===== src/rtl/xf100_exu_iq_pkg.sv =====
// xf100_exu_iq_pkg
// Shared sizing for the exu instruction queue: instruction/PC widths of the
// ifu->exu stream, default queue depth, and the packed entry width.
// A queue entry is {pc, instr}, with the PC in the high bits.
package xf100_exu_iq_pkg;

    localparam int XF100_INSTR_SIZE    = 32;
    localparam int XF100_PC_SIZE       = 32;
    localparam int XF100_IQ_DEPTH      = 4;
    localparam int XF100_IQ_ENTRY_SIZE = XF100_PC_SIZE + XF100_INSTR_SIZE;

endpackage : xf100_exu_iq_pkg


===== src/rtl/xf100_exu_iq.sv =====
// xf100_exu_iq
// Instruction queue at the front of the exu. Buffers {instr, pc} pairs pushed
// by the ifu and presents the oldest one to exu decode, first-word-fall-through
// from the storage registers. A flush discards every buffered entry.
//
// Ports:
//   clk, rst          clock and synchronous active-high reset
//   iq_i_valid/ready  push handshake from the ifu (iq_o_ready out)
//   iq_i_instr/pc     pushed entry
//   iq_o_valid        head entry available to decode (iq_i_ready consumes it)
//   iq_o_instr/pc     head entry (0 while empty)
//   iq_i_flush        discard all entries, wins over push and pop
//   iq_o_count        occupancy, iq_o_full when count == DEPTH
module xf100_exu_iq
    import xf100_exu_iq_pkg::*;
#(
    parameter int DEPTH   = XF100_IQ_DEPTH,
    parameter int INSTR_W = XF100_INSTR_SIZE,
    parameter int PC_W    = XF100_PC_SIZE
) (
    input  logic                       clk,
    input  logic                       rst,
    input  logic                       iq_i_valid,
    output logic                       iq_o_ready,
    input  logic [INSTR_W-1:0]         iq_i_instr,
    input  logic [PC_W-1:0]            iq_i_pc,
    output logic                       iq_o_valid,
    input  logic                       iq_i_ready,
    output logic [INSTR_W-1:0]         iq_o_instr,
    output logic [PC_W-1:0]            iq_o_pc,
    input  logic                       iq_i_flush,
    output logic [$clog2(DEPTH+1)-1:0] iq_o_count,
    output logic                       iq_o_full
);

    localparam int PTR_W   = $clog2(DEPTH);
    localparam int CNT_W   = $clog2(DEPTH+1);
    localparam int ENTRY_W = PC_W + INSTR_W;

    logic [ENTRY_W-1:0] mem_q [DEPTH];
    logic [PTR_W-1:0]   wptr_q, wptr_d;
    logic [PTR_W-1:0]   rptr_q, rptr_d;
    logic [CNT_W-1:0]   count_q, count_d;
    logic [ENTRY_W-1:0] head;
    logic               push, pop;

    // Ready comes from registered occupancy only, so a full queue never
    // accepts a push in the same cycle as a pop.
    assign iq_o_full  = (count_q == CNT_W'(DEPTH));
    assign iq_o_ready = ~iq_o_full;
    assign iq_o_valid = (count_q != '0);
    assign iq_o_count = count_q;

    assign push = iq_i_valid & iq_o_ready;
    assign pop  = iq_o_valid & iq_i_ready;

    // Empty queue drives zeros so the outputs are clean after reset/flush
    // even though the storage itself is never reset.
    assign head       = mem_q[rptr_q];
    assign iq_o_instr = iq_o_valid ? head[INSTR_W-1:0]       : '0;
    assign iq_o_pc    = iq_o_valid ? head[ENTRY_W-1:INSTR_W] : '0;

    // Next pointers and occupancy. Full vs empty is told apart by count,
    // never by pointer equality; pointers wrap naturally at DEPTH.
    always_comb begin
        wptr_d  = wptr_q;
        rptr_d  = rptr_q;
        count_d = count_q;
        if (iq_i_flush) begin
            wptr_d  = '0;
            rptr_d  = '0;
            count_d = '0;
        end else begin
            if (push) wptr_d = wptr_q + PTR_W'(1);
            if (pop)  rptr_d = rptr_q + PTR_W'(1);
            if (push && !pop)      count_d = count_q + CNT_W'(1);
            else if (pop && !push) count_d = count_q - CNT_W'(1);
        end
    end

    // Control state; reset wins over flush.
    always_ff @(posedge clk) begin
        if (rst) begin
            wptr_q  <= '0;
            rptr_q  <= '0;
            count_q <= '0;
        end else begin
            wptr_q  <= wptr_d;
            rptr_q  <= rptr_d;
            count_q <= count_d;
        end
    end

    // Storage; a push coinciding with reset or flush is dropped.
    always_ff @(posedge clk) begin
        if (!rst && !iq_i_flush && push) begin
            mem_q[wptr_q] <= {iq_i_pc, iq_i_instr};
        end
    end

    a_count_le_depth: assert property (@(posedge clk) disable iff (rst)
        count_q <= CNT_W'(DEPTH));
    a_no_pop_empty: assert property (@(posedge clk) disable iff (rst)
        pop |-> (count_q != '0));

endmodule : xf100_exu_iq

===== config.mk =====
export PLATFORM = ihp-sg13g2
export DESIGN_NAME = xf100_exu_iq
export DESIGN_NICKNAME = d
export VERILOG_FILES = /design/src/rtl/xf100_exu_iq_pkg.sv /design/src/rtl/xf100_exu_iq.sv
export SDC_FILE = /design/constraint.sdc
export NUM_CORES = 1
export LEC_CHECK = 0
export BUFFER_PORTS_ARGS = -buffer_cell sg13g2_buf_2
export CAP_MARGIN = 0
export CORE_UTILIZATION = 53
export DETAILED_ROUTE_END_ITERATION = 6
export GPL_ROUTABILITY_DRIVEN = 0
export PLACE_DENSITY = 0.8
export SLEW_MARGIN = 40
export SYNTH_ARGS = -nofsm -noshare
export SYNTH_HDL_FRONTEND = slang
export SYNTH_SLANG_ARGS = --single-unit

===== constraint.sdc =====
create_clock -name clk -period 1.1 [get_ports clk]
set_input_delay 0.22 -clock clk [delete_from_list [all_inputs] [get_ports clk]]
set_output_delay 0.22 -clock clk [all_outputs]
set_load 0.005 [all_outputs]

== After elaboration in Yosys (flattened, before gate mapping) ==
Memories as Yosys holds them, arrays and structs flattened. A register that Yosys moved wholly into a read port is not among the register bits.
Index checks and enable logic that the tools add are counted.
Word-level totals
  bits in writable memories: 256
  output and inout port bits: 70
  memories kept: 1
  bits in registers: 7
  word-level logic and storage cells: 31
Operators by class
  muxes and demuxes: 8
  equality and inequality tests: 1
  bitwise gates (word level): 3
  add/subtract/negate cells: 4
  reductions and logical operators: 11
Memory list
  mem_q: depth 4, width 64, read ports 1, clocked after memory_dff 1, wr ports 1, RTL line xf100_exu_iq.sv:40  | logic [ENTRY_W-1:0] mem_q [DEPTH];
Operator list (count)
  32-bit 2-to-1 mux: 2
  3-bit 2-to-1 mux: 2
  2-bit by 1-bit adder with 2-bit output, second input constant: 2
  1-bit logical AND: 4
  1-bit zero test: 4
  2-bit 2-to-1 mux: 2
  3-bit by 1-bit adder with 3-bit output, second input constant: 1
  3-bit == test, second input constant: 1
  3-bit nonzero test: 1
  3-bit by 1-bit subtractor with 3-bit output, second input constant: 1
  1-bit AND: 2
  1-bit 2-to-1 mux: 2
  2-bit nonzero test: 1
  2-bit OR reduction: 1
  1-bit inverter: 1

== Longest topological paths before layout ==
  depth after elaboration: 7
  depth in mapped cells: 7
  gate-level depth less buffers: 4

== Worst setup path after synthesis ==
Ideal clock, no wire load.
  path type: reg2reg
  start point: reg count_q[0] (netlist: iq_o_count[0])
  end point: mem mem_q[0][0] (netlist bit)
  arrival: 1.105 ns
  setup time: 0.122 ns
  period minus slack after synthesis: 1.226 ns
  required time: 0.978 ns
  path slack: -0.126 ns
  stages on the path, launching flop included: 8
  cells stage by stage: dfrbpq_1 buf_16 nand2b_2 o21ai_1 nor4_2 buf_8 buf_16 mux2_1
Between the ends
  cells in the longest elaborated chain, start to end: 6
RTL lines
  start, declared: RTL line xf100_exu_iq.sv:43  | logic [CNT_W-1:0] count_q, count_d;
  start signal, assigned: RTL line xf100_exu_iq.sv:90  | count_q <= count_d;
  3-bit == test: RTL line xf100_exu_iq.sv:49  | assign iq_o_full = (count_q == CNT_W'(DEPTH));
  1-bit inverter: RTL line xf100_exu_iq.sv:50  | assign iq_o_ready = ~iq_o_full;
  1-bit AND: RTL line xf100_exu_iq.sv:54  | assign push = iq_i_valid & iq_o_ready;
  1-bit logical AND: RTL line xf100_exu_iq.sv:96  | if (!rst && !iq_i_flush && push) begin
  1-bit 2-to-1 mux: RTL line xf100_exu_iq.sv:96
  1-bit 2-to-1 mux (implied by the code): RTL line xf100_exu_iq.sv:97  | mem_q[wptr_q] <= {iq_i_pc, iq_i_instr};
  end, declared: RTL line xf100_exu_iq.sv:40
No other way between the ends.

== Worst setup path after layout ==
  start point: reg count_q[2] (netlist: iq_o_count[2])
  end point: out iq_o_pc[29]
Between the ends
  cells in the longest elaborated chain, start to end: 2
RTL lines
  3-bit nonzero test: RTL line xf100_exu_iq.sv:51  | assign iq_o_valid = (count_q != '0);
  32-bit 2-to-1 mux: RTL line xf100_exu_iq.sv:61  | assign iq_o_pc = iq_o_valid ? head[ENTRY_W-1:INSTR_W] : '0;
  end, declared: RTL line xf100_exu_iq.sv:30  | output logic [PC_W-1:0] iq_o_pc,
No other way between the ends.

==> reports/summary.txt <==
Switching share of total power - 0.154
Wire length on Metal3 - 16.7 mm
Worst Skew - 0.00828 ns
Worst skew pair latency - 0.31 ns
Register area share after synthesis - 0.585
Fmax - 0.716 GHz
Setup Viol. Count Final - 321
Die Area - 0.0574 mm^2
Clock power share - 0.344
Average routed wire per standard cell - 30.9 um
First-pass GRT wire length - 60.2 mm
Routed wl Metal4 - 215 um
Worst-path cell chain - buf_2 -> or3_2 -> buf_8 -> buf_1 -> buf_8 -> and2_2 -> buf_2
Worst setup slack after layout - -0.297 ns
Crit share post-route - 1.27
Hold/Removal Path Class - input port to register
Slew Limit Fails - 0
Sw Pwr - 3990 uW
# diodes - 0
Logic pwr share - 0.077
Remaining antenna violation count - 0
Mapped cell area - 0.0222 mm^2
Setup_tns - -38.63 ns
Tapcell count - 0
Final Hold Fails - 0
Die extent in x - 240 um
DR pass1 iterations - 4
Worst Setup Start Kind - register
Vias in the first global route - 8120
Site Rows - 53
P_leak - 1.00 uW
Outcome - complete, but fails checks
Total global routing overflow - 0
CTS tree - done
R2R depth - 9
Avg Cell Area, Syn - 29.8 um^2
Synth Flop Type - dfrbpq_1
Hold path startpoint - iq_i_pc[26]
Worst Setup SP - iq_o_count[2]
Worst-margin pin slew - 0.164 ns
Clk slew on worst S/H paths - 0.03 ns
I/O Buffers - 138
WL Metal2 - 22.6 mm
Crit path arrival time - 1.18 ns
Reg-to-reg setup timing slack - -0.14 ns
Clock sinks - 265
Hold Path Stages - 2
Iteration-0 DRC count of the detailed router - 327
Crit Path Class - register to output pin
Top-area cell type share of the netlist area - 0.585
Slew HR - 0.935
CP peak stage delay - 0.20 ns
Max_cap viols - 0
R2R Path End - mem_q[0][33]
CTS Buf Count - 43
Pins over their fanout limit - 0
Starting Density - 0.543
Post-synth top area cell - dfrbpq_1
Sequential share of power - 0.579
Area Overhead vs Synth - 35.0%
Drt total wl - 39.5 mm
Failing checks - negative setup slack
Share of cells above drive strength 1 - 0.246
Initial antenna violation count - 0
Hold Crit Endpoint - mem_q[3][58]
IO Pins - 139
Most instantiated cells after synthesis - dfrbpq_1 (265), mux2_1 (252), and2_1 (66), mux4_1 (64), buf_1 (15)
Routed vias - 7083
Int Pwr - 21900 uW
DRC - 0
Die Y - 240 um
Mapped Cells - 745
Unique masters post-synth - 30
Max Root-Sink Buffers - 3
Top cells by area, synth - dfrbpq_1 (59%), mux2_1 (21%), mux4_1 (11%)
Power Dens Cells - 865 mW/mm^2
Detailed-placement wirelength estimate - 28.5 mm
Largest net degree at the start of global routing - 9
Warnings, synthesis - 1
Final nets - 1342
Peak VDD IR - 9800 uV
Core area - 0.0409 mm^2
All-layer global routing usage - 0.0901
H-tree depth - 3
Routed vias/inst - 5.54
Most numerous cell in the Yosys netlist - dfrbpq_1
Synthesis-stage register bit count - 265
Critical Path Fanout Max - 5
Crit Reg-Reg Startpoint - iq_o_count[2]
Hold slack - 0.133 ns
Root Driver - buf_8
Data required, critical path - 0.88 ns
CP max-delay cell - or3_2
Worst Setup End Kind - output pin
RSZ-0062 raised after global routing - true
Period minus WS final - 1.40 ns
==> cells in the final DEF (no fill, tap or decap), types with 2 or more instances in the layout <==
cell type | netlist | final
and2_1 | 66 | 63
and2_2 | 0 | 3
buf_1 | 15 | 27
buf_16 | 13 | 93
buf_2 | 9 | 152
buf_4 | 7 | 7
buf_8 | 9 | 43
dfrbpq_1 | 265 | 261
dfrbpq_2 | 0 | 4
inv_1 | 4 | 5
mux2_1 | 252 | 252
mux2_2 | 4 | 4
mux4_1 | 64 | 64
nand2_1 | 4 | 4
nand3_1 | 2 | 2
nor2_1 | 8 | 6
nor2_2 | 0 | 2
o21ai_1 | 4 | 4
or3_2 | 1 | 2
tiehi | 1 | 265
xnor2_1 | 2 | 2
xor2_1 | 4 | 4
==> timing repair <==
item	in CTS	in global routing
hold buffers	0	0
setup endpoints to repair	267	324
pin swaps	20	10
gates resized for setup	89	39
setup buffers	24	12
==> power by group through the flow <==
stage	logic (uW)	clock network [uW]	registers, uW
floorplan	1370	0	14900
global placement	1780	0	15000
detailed placement	1820	0	15100
CTS	1970	8960	15000
global route	2170	9320	15100
finish	2010	8910	15000
==> cell families after synthesis <==
logic type,synth area share
DFF,0.585
other,0.000327
AOI/OAI and AO/OA,0.00327
muxes,0.320
and+or+nand+nor,0.0372
xor gates and xnor gates,0.00393
buffers and inverters,0.0503
==> final cells by class <==
| cell class | count | area, um^2 |
|---|---|---|
| inverters | 4 | 21.8 |
| clock buffers | 50 | 2070 |
| repair buffers | 272 | 4840 |
| flip-flops and latches | 265 | 13000 |
| clock inverters | 1 | 5.44 |
| multi-input cells | 422 | 8090 |
| fillers | 1495 | 10900 |
| tie cells | 265 | 1920 |
==> per-stage QoR <==
step	cell area (um^2)	instances	util	setup WS (ns)	total power (uW)
after floorplan	24300	1009	-	-0.0662	16300
after global placement	26000	1196	0.637	-0.133	16800
after detailed placement	26000	1196	0.637	-0.136	16900
after CTS	29500	1269	0.722	-0.340	25900
after global routing	29900	1279	0.733	-0.399	26600
final	29900	1279	0.733	-0.297	25900
==> worst max-delay path by stage <==
stage	to	slack [ns]	cells past startpoint
2_1_floorplan	mem_q[0][0]	-0.07	7
3_5_place_dp	mem_q[0][36]	-0.14	6
3_3_place_gp	mem_q[0][36]	-0.13	6
5_1_grt	iq_o_pc[3]	-0.40	7
6_report	iq_o_pc[29]	-0.30	7
4_1_cts	iq_o_pc[3]	-0.34	7
==> registers in the layout, indices dropped and copies added (netlist names), named ones only <==
name / flops
iq_o_count: 3
wptr_q: 2
rptr_q: 2
mem_q: 256
==> metal layers <==
| layer | part of all wire | GRT usage |
|---|---|---|
| Metal5 | 0 | 0 |
| Metal3 | 0.42 | 0.140 |
| Metal4 | 0.0054 | 0 |
| Metal2 | 0.57 | 0.229 |
==> critical path, delay by kind of cell (launching register included) <==
family | cells | cell delay [ns]
buf+inv | 5 | 0.41
simple gates | 2 | 0.29
flops | 1 | 0.18
Power figures use the tool's default switching activity.
